### config.mk
export PLATFORM = ihp-sg13g2
export DESIGN_NAME = mmio_uart_tx
export DESIGN_NICKNAME = d
export VERILOG_FILES = /design/src/rtl/mmio_uart_tx.sv
export SDC_FILE = /design/constraint.sdc
export NUM_CORES = 1
export LEC_CHECK = 0
export BUFFER_PORTS_ARGS = -buffer_cell sg13g2_buf_4
export CORE_MARGIN = 22
export CORE_UTILIZATION = 48
export DETAILED_ROUTE_END_ITERATION = 16
export PLACE_DENSITY = 0.71
export SYNTH_ARGS = -nofsm -noshare
export SYNTH_HDL_FRONTEND = slang
export SYNTH_SLANG_ARGS = --single-unit
### constraint.sdc
create_clock -name clk -period 2.55 [get_ports clk]
set_input_delay 0.51 -clock clk [delete_from_list [all_inputs] [get_ports clk]]
set_output_delay 0.51 -clock clk [all_outputs]
set_load 0.01 [all_outputs]
### src/rtl/mmio_uart_tx.sv
// Memory-mapped 8N1 UART transmitter with a byte FIFO on the CPU data bus.
// Define UART_TX_PARITY_EN to add a parity bit (even/odd via CTRL bit2).
module mmio_uart_tx #(
  parameter logic [31:0] BASE_ADDR  = 32'h0000_7F20,
  parameter int unsigned CLK_DIV    = 434,
  parameter int unsigned FIFO_DEPTH = 8
) (
  input  logic        clk,
  input  logic        rst,
  input  logic [31:0] addr,
  input  logic [31:0] wdata,
  input  logic        dm_w,
  input  logic        dm_r,
  input  logic [2:0]  dm_op,
  output logic [31:0] rdata,
  output logic        sel,
  output logic        txd,
  output logic        irq
);

  localparam int unsigned PTR_W  = (FIFO_DEPTH > 1) ? $clog2(FIFO_DEPTH) : 1;
  localparam int unsigned CNT_W  = PTR_W + 1;
  localparam int unsigned BAUD_W = 16;
  localparam logic [BAUD_W-1:0] BAUD_RELOAD = BAUD_W'(CLK_DIV - 1);
  localparam logic [CNT_W-1:0]  CNT_FULL    = CNT_W'(FIFO_DEPTH);

  typedef enum logic [2:0] {
    S_IDLE   = 3'd0,
    S_START  = 3'd1,
    S_DATA   = 3'd2,
    S_PARITY = 3'd3,
    S_STOP   = 3'd4
  } state_t;

  state_t state, state_nxt;

  logic [1:0]       offset;
  logic             wr_txdata, wr_status, wr_ctrl;
  logic [7:0]       mem [FIFO_DEPTH];
  logic [PTR_W-1:0] wr_ptr, rd_ptr;
  logic [CNT_W-1:0] count, count_nxt;
  logic             empty, full, push, pop, can_pop;
  logic             ovf, en, ie, ie_nxt, par_odd, busy;
  logic [7:0]       data_q;
  logic             par_q;
  logic [BAUD_W-1:0] baud_cnt, baud_nxt;
  logic [2:0]       bit_idx, idx_nxt, idx_inc;
  logic             bit_end, txd_nxt;
  logic             unused_bits;

  // Bus decode; byte offset and upper store data are don't-care
  assign offset    = addr[3:2];
  assign sel       = (addr[31:4] == BASE_ADDR[31:4]) && (addr[3:2] != 2'b11);
  assign wr_txdata = dm_w && sel && (offset == 2'd0);
  assign wr_status = dm_w && sel && (offset == 2'd1);
  assign wr_ctrl   = dm_w && sel && (offset == 2'd2);
  assign unused_bits = ^{dm_op, wdata[31:8], addr[1:0]};

  assign empty   = (count == '0);
  assign full    = (count == CNT_FULL);
  assign push    = wr_txdata && !full;
  assign can_pop = en && !empty;
  assign busy    = (state != S_IDLE);
  assign bit_end = busy && (baud_cnt == '0);
  assign idx_inc = bit_idx + 3'd1;

  // FIFO storage
  always_ff @(posedge clk) begin
    if (push) mem[wr_ptr] <= wdata[7:0];
  end

  always_ff @(posedge clk or posedge rst) begin
    if (rst) begin
      wr_ptr <= '0;
      rd_ptr <= '0;
      count  <= '0;
    end else begin
      if (push) wr_ptr <= wr_ptr + PTR_W'(1);
      if (pop)  rd_ptr <= rd_ptr + PTR_W'(1);
      count <= count_nxt;
    end
  end

  always_comb begin
    count_nxt = count;
    if (push && !pop)      count_nxt = count + CNT_W'(1);
    else if (pop && !push) count_nxt = count - CNT_W'(1);
  end

  // Control and sticky overflow
  always_ff @(posedge clk or posedge rst) begin
    if (rst) begin
      ovf <= 1'b0;
      en  <= 1'b0;
      ie  <= 1'b0;
    end else begin
      if (wr_txdata && full)          ovf <= 1'b1;
      else if (wr_status && wdata[3]) ovf <= 1'b0;
      if (wr_ctrl) begin
        en <= wdata[0];
        ie <= wdata[1];
      end
    end
  end

  assign ie_nxt = wr_ctrl ? wdata[1] : ie;

`ifdef UART_TX_PARITY_EN
  always_ff @(posedge clk or posedge rst) begin
    if (rst)          par_odd <= 1'b0;
    else if (wr_ctrl) par_odd <= wdata[2];
  end

  // Parity is fixed when the byte is loaded so a CTRL write cannot corrupt a frame
  always_ff @(posedge clk or posedge rst) begin
    if (rst)      par_q <= 1'b0;
    else if (pop) par_q <= (^mem[rd_ptr]) ^ par_odd;
  end
`else
  assign par_odd = 1'b0;
  assign par_q   = 1'b0;
`endif

  // FSM state register
  always_ff @(posedge clk or posedge rst) begin
    if (rst) state <= S_IDLE;
    else     state <= state_nxt;
  end

  // FSM next state
  always_comb begin
    state_nxt = state;
    case (state)
      S_IDLE:  if (can_pop) state_nxt = S_START;
      S_START: if (bit_end) state_nxt = S_DATA;
      S_DATA: begin
        if (bit_end && (bit_idx == 3'd7)) begin
`ifdef UART_TX_PARITY_EN
          state_nxt = S_PARITY;
`else
          state_nxt = S_STOP;
`endif
        end
      end
`ifdef UART_TX_PARITY_EN
      S_PARITY: if (bit_end) state_nxt = S_STOP;
`endif
      S_STOP:  if (bit_end) state_nxt = can_pop ? S_START : S_IDLE;
      default: state_nxt = S_IDLE;
    endcase
  end

  // FSM outputs: pop, bit timing and the next serial level
  always_comb begin
    pop      = 1'b0;
    baud_nxt = baud_cnt;
    idx_nxt  = bit_idx;
    txd_nxt  = txd;
    if (busy && !bit_end) baud_nxt = baud_cnt - BAUD_W'(1);
    case (state)
      S_IDLE: begin
        txd_nxt = 1'b1;
        if (can_pop) begin
          pop      = 1'b1;
          baud_nxt = BAUD_RELOAD;
          txd_nxt  = 1'b0;
        end
      end
      S_START: begin
        if (bit_end) begin
          baud_nxt = BAUD_RELOAD;
          idx_nxt  = 3'd0;
          txd_nxt  = data_q[0];
        end
      end
      S_DATA: begin
        if (bit_end) begin
          baud_nxt = BAUD_RELOAD;
          if (bit_idx == 3'd7) begin
`ifdef UART_TX_PARITY_EN
            txd_nxt = par_q;
`else
            txd_nxt = 1'b1;
`endif
          end else begin
            idx_nxt = idx_inc;
            txd_nxt = data_q[idx_inc];
          end
        end
      end
      S_PARITY: begin
        if (bit_end) begin
          baud_nxt = BAUD_RELOAD;
          txd_nxt  = 1'b1;
        end
      end
      S_STOP: begin
        if (bit_end) begin
          if (can_pop) begin
            pop      = 1'b1;
            baud_nxt = BAUD_RELOAD;
            txd_nxt  = 1'b0;
          end else begin
            txd_nxt = 1'b1;
          end
        end
      end
      default: txd_nxt = 1'b1;
    endcase
  end

  // Transmit datapath and registered outputs
  always_ff @(posedge clk or posedge rst) begin
    if (rst) begin
      data_q   <= 8'h00;
      baud_cnt <= '0;
      bit_idx  <= 3'd0;
      txd      <= 1'b1;
      irq      <= 1'b0;
    end else begin
      if (pop) data_q <= mem[rd_ptr];
      baud_cnt <= baud_nxt;
      bit_idx  <= idx_nxt;
      txd      <= txd_nxt;
      irq      <= ie_nxt && (count_nxt == '0) && (state_nxt == S_IDLE);
    end
  end

  // Load data mux
  always_comb begin
    rdata = 32'h0;
    if (sel && dm_r) begin
      case (offset)
        2'd1:    rdata = {24'h0, 4'(count), ovf, empty, full, busy};
        2'd2:    rdata = {29'h0, par_odd, ie, en};
        default: rdata = 32'h0;
      endcase
    end
  end

endmodule

After elaboration in Yosys (flattened, before gate mapping)
Memories as Yosys holds them, arrays and structs flattened. A register that Yosys moved wholly into a read port is not among the register bits.
Index checks and enable logic that the tools add are counted.
{"block": "totals", "ff_bits": 37, "ramBits": 64, "out_inout_bits": 35, "mem_count": 1}
{"memory": "mem", "words": 8, "word_bits": 8, "read_ports": 1, "rd_ports_with_merged_regs": 1, "write_ports": 1, "line_no": "39", "source": "logic [7:0] mem [FIFO_DEPTH];"}
{"block": "op_classes", "n_addsub": 6, "order_cmp": 1, "eq_ne": 15, "mux": 36, "n_reduce_logical": 34}
{"operator": "$mux W16", "n": 4}
{"operator": "$pmux W16 S3", "n": 1}
{"operator": "$eq A28 B11 Y1 const B", "n": 1}
{"operator": "$mux W3", "n": 7}
{"operator": "$logic_and A1 B1 Y1", "n": 17}
{"operator": "$logic_not A16 Y1", "n": 1}
{"operator": "$pmux W8 S2", "n": 1}
{"operator": "$sub A16 B1 Y16 const B", "n": 1}
{"operator": "$mux W1", "n": 15}
{"operator": "$ne A2 B2 Y1 const B", "n": 6}
{"operator": "$pmux W3 S4", "n": 1}
{"operator": "$add A3 B1 Y3 const B", "n": 3}
{"operator": "$logic_not A4 Y1", "n": 2}
{"operator": "$mux W4", "n": 2}
{"operator": "$mux W8", "n": 1}
{"operator": "$reduce_and A4 Y1", "n": 2}
{"operator": "$eq A3 B2 Y1 const B", "n": 2}
{"operator": "$eq A3 B3 Y1 const B", "n": 2}
{"operator": "$logic_not A3 Y1", "n": 2}
{"operator": "$pmux W3 S2", "n": 1}
{"operator": "$logic_not A1 Y1", "n": 5}
{"operator": "$pmux W1 S5", "n": 1}
{"operator": "$add A4 B1 Y4 const B", "n": 1}
{"operator": "$eq A4 B4 Y1 const B", "n": 1}
{"operator": "other kinds (11)", "n": 12}

Longest topological paths before layout
Gate-level depths: netlist of the first run.
{"block": "logic_depth", "word_depth": 12, "ltp_mapped": 11}

Least setup slack after synthesis of the first run
OpenSTA, ideal clock, no wires.
{"block": "synth_path", "path_type": "input to output", "from": "input port addr[15]", "to": "output port rdata[2]", "arrival_time_ns": 1.473, "required_ns": 2.040, "path_slack_ns": 0.567, "path_stages": 7, "path_buffers": 1, "cell_sequence": "or4_1 > nor4_2 > and4_1 > buf_8 > nand2_1 > nor2b_1 > nor2b_1"}
{"block": "synth_via", "elab_chain_len": 4}
{"item": "start: declaration", "line_no": "10", "source": "input logic [31:0] addr,"}
{"item": "$eq A28 B11 Y1", "line_no": "53", "source": "assign sel = (addr[31:4] == BASE_ADDR[31:4]) && (addr[3:2] != 2'b11);"}
{"item": "$logic_and A1 B1 Y1", "line_no": "53"}
{"item": "net sel", "line_no": "16", "source": "output logic sel,"}
{"item": "$logic_and A1 B1 Y1", "line_no": "232", "source": "if (sel && dm_r) begin"}
{"item": "$mux W8", "line_no": "232"}
{"item": "end: declaration", "line_no": "15", "source": "output logic [31:0] rdata,"}
The timed path passes the listed nets, and every way through them passes these cells.

Worst setup path in the final report of the first run
{"block": "layout_path", "from": "input port addr[15]", "to": "output port rdata[2]"}
{"block": "layout_via", "elab_chain_len": 4}
{"item": "$eq A28 B11 Y1", "line_no": "53"}
{"item": "$logic_and A1 B1 Y1", "line_no": "53"}
{"item": "$logic_and A1 B1 Y1", "line_no": "232"}
{"item": "$mux W8", "line_no": "232"}
Every way passes these cells.

==> results of run 1 <==
[flip-flops by register name, summed over array words and instances, names as in the netlist, 3 cells and up]
name      count
data_q        8
rd_ptr        3
mem          64
baud_cnt     16
bit_idx       3
count         4
state         3
wr_ptr        3
[cells in the mapped netlist]
library cell,number
dfrbpq_1,109
mux2_1,67
buf_1,46
o21ai_1,33
nand2_1,28
a21oi_1,20
nor2b_1,20
nand3_1,19
nor2_1,19
mux4_1,17
nor3_1,14
buf_2,13
inv_1,13
and2_1,11
nor4_1,11
xnor2_1,11
nand2b_1,9
buf_4,6
a22oi_1,5
nand4_1,5
or4_1,5
and3_1,4
a21o_1,3
nand3b_1,3
or2_1,3
xor2_1,3
a221oi_1,2
and4_1,2
buf_8,2
or3_1,2
nand2b_2,1
nor3_2,1
nor4_2,1
tiehi,1
tielo,1
[layer usage]
metal / GRT usage / vias up
Metal5: 0 / -
Metal4: 0 / 0
Metal3: 0.0965 / 60
Metal2: 0.179 / 1759
Metal1: - / 2029
[per-stage QoR]
stage	std cells	instance area [um2]	worst slack, ns	util
CTS	633	11900	0.301	0.574
finish	633	11900	0.333	0.574
floorplan	596	10800	0.567	-
global placement	613	11200	0.333	0.537
global route	633	11900	0.208	0.574
detailed placement	613	11200	0.305	0.537
[path summary, 6_finish.rpt]
path	to	slack (ns)	from	depth (start not counted)
setup / recovery	rdata[2]	0.33	addr[15]	8
hold reg to reg	data_q[2]	0.28	data_q[2]	2
min in group asynchronous	baud_cnt[10]	0.55	rst	2
setup reg to reg	data_q[6]	0.62	baud_cnt[11]	9
hold / removal	data_q[2]	0.28	data_q[2]	2
max in group asynchronous	baud_cnt[5]	1.47	rst	4
[worst reg2reg max path: cells and delay by family (launching register included)]
kind,cells,stage delay [ns]
AO/OA/AOI/OAI,2,0.36
flip-flops,1,0.22
buffers and inverters,3,0.45
AND/OR/NAND/NOR,4,0.79
[layout make-up]
class,count,area share
flip-flops and latches,109,0.447
clock buffers,17,0.0627
clock inverters,3,0.00137
multi-input cells,319,0.347
repair buffers,84,0.0826
tie cells,88,0.0535
inverters,13,0.00592
[cells by family (layout without fill, tap and decap cells)]
family / count (synthesis) / in the layout
xor+xnor: 14 / 14
flops: 109 / 109
compound gates: 63 / 63
buf+inv: 80 / 117
mux: 84 / 84
other cells: 2 / 88
simple gates: 158 / 158
[report_power, final]
part | total, uW | internal, uW | switching (uW)
Sequential | 2310 | 2310 | 0.000778
Clock | 1420 | 942 | 475
Combinational | 82.6 | 34.8 | 47.8
==> metrics.md, run 1 <==
| Metric | Value |
|---|---|
| Yosys cell types | `35` |
| Total number of vias | `3848` |
| Vias in the first global route | `4066` |
| Placer Congestion | `0.544` |
| Total power | `3810 uW` |
| Leading post-synthesis cells by cell area | `dfrbpq_1 53%, mux2_1 12%, mux4_1 6.4%` |
| Post-synthesis simple-gate area fraction | `0.145` |
| Yosys top cell by area | `dfrbpq_1` |
| Complex-gate fraction of the synthesized area | `0.0593` |
| CTS tree | `done` |
| Avg Inst Size Synth | `19.9 um2` |
| Mux contribution to synthesized area | `0.184` |
| Setup_tns | `0 ns` |
| Top Layer Used | `Metal4` |
| CTS root buffer | `buf_8` |
| Tap Count | `0` |
| DRC Markers | `0` |
| Core box area | `around 21000 um2` |
| Die Y-Extent | `between 150 and 200 um` |
| H-tree depth | `4` |
| Commonest non-fill, non-tap cells in the layout | `109 x dfrbpq_1, 67 x mux2_1, 64 x tiehi, 52 x buf_4, 33 x o21ai_1` |
| First-pass GRT wire length | `27.4 mm` |
| RSZ-0062 raised after global routing | `false` |
| Clock latency on the worst-skew pair | `0.30 ns` |
| CTS Hold Bufs | `0` |
| Slowest cell on crit path | `nor2b_1` |
| NumNets Final | `703` |
| Top delay family on crit path | `simple AND/OR/NAND/NOR gates` |
| Initial drt markers | `188` |
| Global Route Usage Sum | `0.0664` |
| Number of synthesized register bits | `around 110` |
| Rel. slew slack | `0.849` |
| CP bufs+invs | `2` |
| Area occupied by registers | `5340 um2` |
| Tcrit/Tclk final | `0.870` |
| Area grow syn2layout | `17.6%` |
| Post-CTS setup buffers | `0` |
| Run status | `finished with violations` |
| Max Clock Freq | `approximately 0.45 GHz` |
| XOR/XNOR Fraction of Synth Area | `0.0200` |
| Final ANT Viol Nets | `0` |
| DRT Metal2 WL | `10.2 mm` |
| Post-layout min period | `between 2 and 2.5 ns` |
| Row count | `38` |
| Largest net degree at the start of global routing | `17` |
| Largest family of logic cells by synthesized area | `multiplexers` |
| DR WL Metal4 | `264 um` |
| Num CTS Buffers | `17` |
| Routed wire length | `17.6 mm` |
| Share of layout cells above drive strength 1 | `0.114` |
| Worst-path fanout max | `6` |
| Layout Skew | `roughly 0.019 ns` |
| Final setup viols | `0` |
| DIE AREA | `35900 um2` |
| Synth warn | `1` |
| Boundary pin count | `106` |
| Sink Count | `109` |
| Hold_ws | `0.284 ns` |
| Fin. Hold Viols | `0` |
| Initial Util | `0.488` |
| Critical path type | `input pin to output pin` |
| Pwr dens | `319 nW/um2` |
| Yosys top cell area share | `0.526` |
| Initial antenna violation count | `0` |
| Mean routed wirelength per cell | `27.7 um` |
| Multi-input logic area | `~4100 um2` |
| DR pass1 iterations | `4` |
| Commonest non-fill, non-tap cell in the layout | `dfrbpq_1` |
| Sequential fraction of the synthesis area | `0.526` |
| Worst-path clk slew | `0.03 ns` |
| Fillers | `1057` |
| Tightest Pin Transition | `0.380 ns` |
| Post-CTS sizing | `0` |
| Biggest cell delay along the critical path | `0.22 ns` |
| Max-cap violation count | `0` |
| Max Slew Vio Count | `0` |
| Metal3 WL | `7.11 mm` |
| Maximum vdd ir drop | `8080 uV` |
| Hold Path Class | `flop to flop` |
| Post-synthesis cell area | `10200 um2` |
| Leakage Power | `0.630 uW` |
| Crit-path cells | `buf_4, or4_1, nor4_2, and4_1, nand2_1, nor2b_1, nor2b_1, buf_4` |
| Antenna Cells | `0` |
| Cell count after synthesis | `510` |
| Die X | `189 um` |
| Pins over their fanout limit | `1` |
| Req. time, crit path | `2.04 ns` |
| Port Buffers | `52` |
| Failing checks | `fanout limit` |
| CP Capture Type | `output pin` |
| Total gr overflow | `0` |
| Data arrival, critical path | `1.71 ns` |
| Hpwl dp | `13.7 mm` |
| Via-per-instance ratio | `6.08` |
| Max clock buf depth | `2` |
| Startpoint Class | `input pin` |
Note: power is estimated with default switching activity, not from simulation.
==> inputs of run 2 (changes only) <==
Settings changed: CORE_MARGIN 22 to 20.
==> run 2 against run 1 <==
Against the previous run:
- the flow still finishes with violations (fanout limit)
- critical path depth unchanged
- die area fell by 4.2%
- sequential power is essentially flat
- combinational power is 1% lower
- cell count unchanged
- clock power barely moved
- largest cell class unchanged
- flip-flop and latch count did not move
- clock skew shrank 0.013 ns
- routed wire length increased by 0.13%
- first-iteration DRC count rose by 16%
- largest power group unchanged
- sequential share of layout area unchanged
==> metrics.md, run 2 (synthesized netlist as in run 1, its figures left out) <==
| Metric | Value |
|---|---|
| Largest register FFs | `64` |
| Final ANT Viol Nets | `0` |
| NetSw | `541 uW` |
| Startpoint Class | `input pin` |
| Leakage Power | `0.600 uW` |
| Die X | `185 um` |
| Post-layout min period | `2.22 ns` |
| Commonest non-fill, non-tap cells in the layout | `109 x dfrbpq_1, 67 x mux2_1, 64 x tiehi, 52 x buf_4, 33 x o21ai_1` |
| Data arrival, critical path | `1.71 ns` |
| Pwr dens | `~320 nW/um2` |
| Vias in the first global route | `3980` |
| Combinational Power Share | `0.021` |
| Total number of vias | `3839` |
| Max Slew Vio Count | `0` |
| Port Buffers | `52` |
| Hold_ws | `0.283 ns` |
| CP Capture Type | `output pin` |
| CTS tree | `done` |
| Sink Count | `109` |
| Sequential power share | `0.603` |
| DIE AREA | `34400 um2` |
| Initial antenna violation count | `0` |
| RSZ-0062 raised after global routing | `false` |
| DR pass1 iterations | `4` |
| Max clock buf depth | `2` |
| Max-cap violation count | `0` |
| Clock Power Share | `0.376` |
| Commonest non-fill, non-tap cell in the layout | `dfrbpq_1` |
| Boundary pin count | `between 100 and 150` |
| Total gr overflow | `0` |
| Max Clock Freq | `0.451 GHz` |
| Initial Util | `0.501` |
| Final setup viols | `0` |
| Setup_tns | `0 ns` |
| Layout Skew | `approximately 0.0064 ns` |
| Largest Register | `mem` |
| Post-CTS sizing | `0` |
| Rel. slew slack | `0.841` |
| Tightest Pin Transition | `0.400 ns` |
| Post-CTS setup buffers | `0` |
| Critical path type | `input pin to output pin` |
| Die Y-Extent | `around 190 um` |
| Sw frac | `0.141` |
| Internal power | `3280 uW` |
| Run status | `finished with violations` |
| First-pass GRT wire length | `around 27 mm` |
| Failing checks | `fanout limit` |
| Placer Congestion | `0.477` |
| Share of layout cells above drive strength 1 | `0.114` |
| NumNets Final | `703` |
| Area grow syn2layout | `17.6%` |
| Num CTS Buffers | `17` |
| Tap Count | `0` |
| Global Route Usage Sum | `0.0696` |
| Hpwl dp | `13.6 mm` |
| Initial drt markers | `218` |
| Fillers | `1001` |
| DRC Markers | `0` |
| CTS root buffer | `buf_8` |
| Mean routed wirelength per cell | `27.8 um` |
| Clock latency on the worst-skew pair | `approximately 0.30 ns` |
| Largest registers | `mem: 64 flops, baud_cnt: 16 flops, data_q: 8 flops` |
| Maximum vdd ir drop | `6840 uV` |
| Antenna Cells | `0` |
| Worst-path clk slew | `0.03 ns` |
| Largest net degree at the start of global routing | `17` |
| Core box area | `20300 um2` |
| Fin. Hold Viols | `0` |
| Hold Path Class | `flop to flop` |
| CTS Hold Bufs | `0` |
| Via-per-instance ratio | `6.06` |
| H-tree depth | `4` |
| Routed wire length | `between 15 and 20 mm` |
| Tcrit/Tclk final | `0.869` |
| Worst-path fanout max | `6` |
| Pins over their fanout limit | `1` |
| Row count | `37` |
| Req. time, crit path | `2.04 ns` |
run 2: routing by layer:
metal,up-vias,wire (um),GRT usage
Metal1,2031,-,-
Metal2,1757,10300,0.188
Metal3,51,7010,0.101
Metal4,0,239,0
Metal5,-,0,0
run 2: worst paths after layout:
kind                            slack (ns)    startpoint  cells after the start            to
min in group asynchronous             0.54           rst                      2  baud_cnt[15]
worst max register to register        0.76   baud_cnt[8]                      7     data_q[5]
max in group asynchronous             1.51           rst                      4    bit_idx[1]
worst min register to register        0.28  baud_cnt[15]                      1  baud_cnt[15]
worst max-delay path                  0.33      addr[15]                      8      rdata[2]
worst min-delay path                  0.28  baud_cnt[15]                      1  baud_cnt[15]
run 2: layout make-up:
type,count,area (um2),area share
clock buffers,17,749,0.0627
multi-input cells,319,4140,0.347
flip-flops and latches,109,5340,0.447
tie cells,88,639,0.0535
inverters,13,70.8,0.00592
repair buffers,84,987,0.0826
clock inverters,3,16.3,0.00137
run 2: power by group through the flow:
stage          clock [uW]  combinational (uW)  sequential, uW
6_report             1440                81.8            2310
5_1_grt              1510                90.9            2300
4_1_cts              1460                77.6            2310
3_5_place_dp            0                77.2            2330
3_3_place_gp            0                75.2            2330
2_1_floorplan           0                42.2            2330
run 2: metrics by stage:
step	total power [uW]	area, um2	instances	utilization	worst slack, ns
after floorplan	2370	10800	596	-	0.567
after CTS	3840	11900	633	0.589	0.323
after global routing	3910	11900	633	0.589	0.202
final	3820	11900	633	0.589	0.333
after global placement	2400	11200	613	0.551	0.408
after detailed placement	2400	11200	613	0.551	0.337
run 2: worst max-delay path, stage by stage:
cell,delay [ns]
buf_4,0.06
or4_1,0.22
nor4_2,0.13
and4_1,0.24
nand2_1,0.11
nor2b_1,0.19
nor2b_1,0.15
buf_4,0.11
==> inputs of run 3 (changes only) <==
==> constraint.sdc (replaced) <==
create_clock -name clk -period 2.55 [get_ports clk]
set_input_delay 0.3825 -clock clk [delete_from_list [all_inputs] [get_ports clk]]
set_output_delay 0.3825 -clock clk [all_outputs]
set_load 0.01 [all_outputs]
==> run 3 against run 2 <==
Against the previous run:
- the run still ends with fanout limit unresolved
- clock power is essentially flat
- hold slack lost 0.025 ns
- critical path depth is the same
- fmax grew 16%
- global-route usage grew 0.11 points
- largest power group unchanged
==> metrics.md, run 3 (synthesized netlist as in run 1, its figures left out) <==
| Metric | Value |
|---|---|
| Row count | `37` |
| Startpoint Class | `input pin` |
| Worst Setup SP | `addr[15]` |
| Vias in the first global route | `4059` |
| Port Buffers | `52` |
| Critical path type | `input pin to output pin` |
| Tightest Pin Transition | `0.419 ns` |
| Largest register FFs | `64` |
| Post-CTS setup buffers | `0` |
| Largest net degree at the start of global routing | `17` |
| Hpwl dp | `around 14 mm` |
| Commonest non-fill, non-tap cells in the layout | `109 x dfrbpq_1, 67 x mux2_1, 64 x tiehi, 52 x buf_4, 33 x o21ai_1` |
| Data arrival, critical path | `1.53 ns` |
| Reg-to-reg setup timing slack | `0.73 ns` |
| Via-per-instance ratio | `slightly above 6` |
| Req. time, crit path | `2.17 ns` |
| Initial antenna violation count | `0` |
| Pins over their fanout limit | `1` |
| Register-to-Register Path Depth | `7` |
| Sink Count | `109` |
| First-pass GRT wire length | `27.5 mm` |
| Clock latency on the worst-skew pair | `approximately 0.3 ns` |
| DRC Markers | `0` |
| Hold_ws | `0.258 ns` |
| Leakage Power | `0.603 uW` |
| Total number of vias | `3829` |
| Max Clock Freq | `about 0.52 GHz` |
| Num CTS Buffers | `17` |
| Hold Path Class | `input pin to flop` |
| Worst slack at placement | `about 0.5 ns` |
| Biggest cell delay along the critical path | `0.21 ns` |
| NumNets Final | `702` |
| Crit path depth | `8` |
| Placed standard-cell area | `11200 um2` |
| CTS root buffer | `buf_8` |
| Final WS setup | `around 0.64 ns` |
| Placer Congestion | `0.477` |
| Total gr overflow | `0` |
| End of the worst register-to-register path | `data_q[6]` |
| CTS Hold Bufs | `0` |
| CP Capture Type | `output pin` |
| Setup_tns | `0 ns` |
| DR WL Metal4 | `about 380 um` |
| Core box area | `roughly 20000 um2` |
| DIE AREA | `~34000 um2` |
| Launch point of the worst reg-to-reg path | `baud_cnt[8]` |
| Rel. slew slack | `0.833` |
| Largest registers | `mem: 64 flops, baud_cnt: 16 flops, data_q: 8 flops` |
| Commonest non-fill, non-tap cell in the layout | `dfrbpq_1` |
| Share of layout cells above drive strength 1 | `0.116` |
| CP bufs+invs | `2` |
| DR pass1 iterations | `4` |
| Fillers | `about 1000` |
| Largest Register | `mem` |
| Worst-path clk slew | `0.03 ns` |
| Routed wire length | `17.7 mm` |
| Initial Util | `0.501` |
| Max clock buf depth | `2` |
| Failing checks | `fanout limit` |
| Global Route Usage Sum | `0.0707` |
| Max Slew Vio Count | `0` |
| Capture point of the worst path | `rdata[2]` |
| Maximum vdd ir drop | `2990 uV` |
| Antenna Cells | `0` |
| Layout Skew | `0.0120 ns` |
| Mean routed wirelength per cell | `28.0 um` |
| Boundary pin count | `106` |
| Slowest cell on crit path | `or4_1` |
| Post-layout min period | `1.91 ns` |
| Final ANT Viol Nets | `0` |
| Tcrit/Tclk final | `0.751` |
| Crit-path cells | `buf_4, or4_1, nor4_2, and4_1, nand2_1, nor2b_1, nor2b_1, buf_4` |
| Fin. Hold Viols | `0` |
| Die X | `~190 um` |
| Initial drt markers | `235` |
| CTS tree | `done` |
| DRT Metal2 WL | `roughly 10 mm` |
| Post-CTS sizing | `0` |
| Final setup viols | `0` |
| Max-cap violation count | `0` |
| Die Y-Extent | `185 um` |
| H-tree depth | `4` |
| Top Layer Used | `Metal4` |
| Tap Count | `0` |
| Pwr dens | `319 nW/um2` |
| Worst-path fanout max | `6` |
| Top delay family on crit path | `simple AND/OR/NAND/NOR gates` |
| Cell area after layout | `11900 um2` |
| Area grow syn2layout | `17.6%` |
| Run status | `finished with violations` |
| RSZ-0062 raised after global routing | `false` |
| Metal3 WL | `6.95 mm` |
run 3: cell count changes in the layout (fill, tap and decap cells not counted):
cell / change
buf_1: -2
buf_2: +1
run 3: final cells by class:
class	count	area, um2	share of cell area
flip-flops and latches	109	5340	0.447
clock inverters	3	16.3	0.00137
tie cells	88	639	0.0535
repair buffers	83	982	0.0822
multi-input cells	319	4140	0.347
inverters	13	70.8	0.00593
clock buffers	17	749	0.0628
run 3: worst min path at each step:
stage,from,endpoint,cells after the start
2_1_floorplan,baud_cnt[15],baud_cnt[15],1
3_3_place_gp,baud_cnt[15],baud_cnt[15],1
3_5_place_dp,baud_cnt[15],baud_cnt[15],1
4_1_cts,addr[2],ovf,2
5_1_grt,addr[2],ovf,2
6_report,addr[2],ovf,2
run 3: metrics by stage:
step           power, uW  instances   util
2_1_floorplan       2370        596      -
3_3_place_gp        2400        612  0.551
3_5_place_dp        2410        612  0.551
4_1_cts             3820        632  0.589
5_1_grt             3890        632  0.589
6_report            3810        632  0.589
run 3: metal layers:
layer | up-vias | global-route usage
Metal1 | 2026 | -
Metal2 | 1743 | 0.189
Metal3 | 60 | 0.102
Metal4 | 0 | 0.00211
Metal5 | - | 0
run 3: power by group:
part           internal, uW  total, uW  switching (uW)
Clock                   942       1420             477
Combinational          34.8       82.4            47.5
Sequential             2310       2310        0.000757
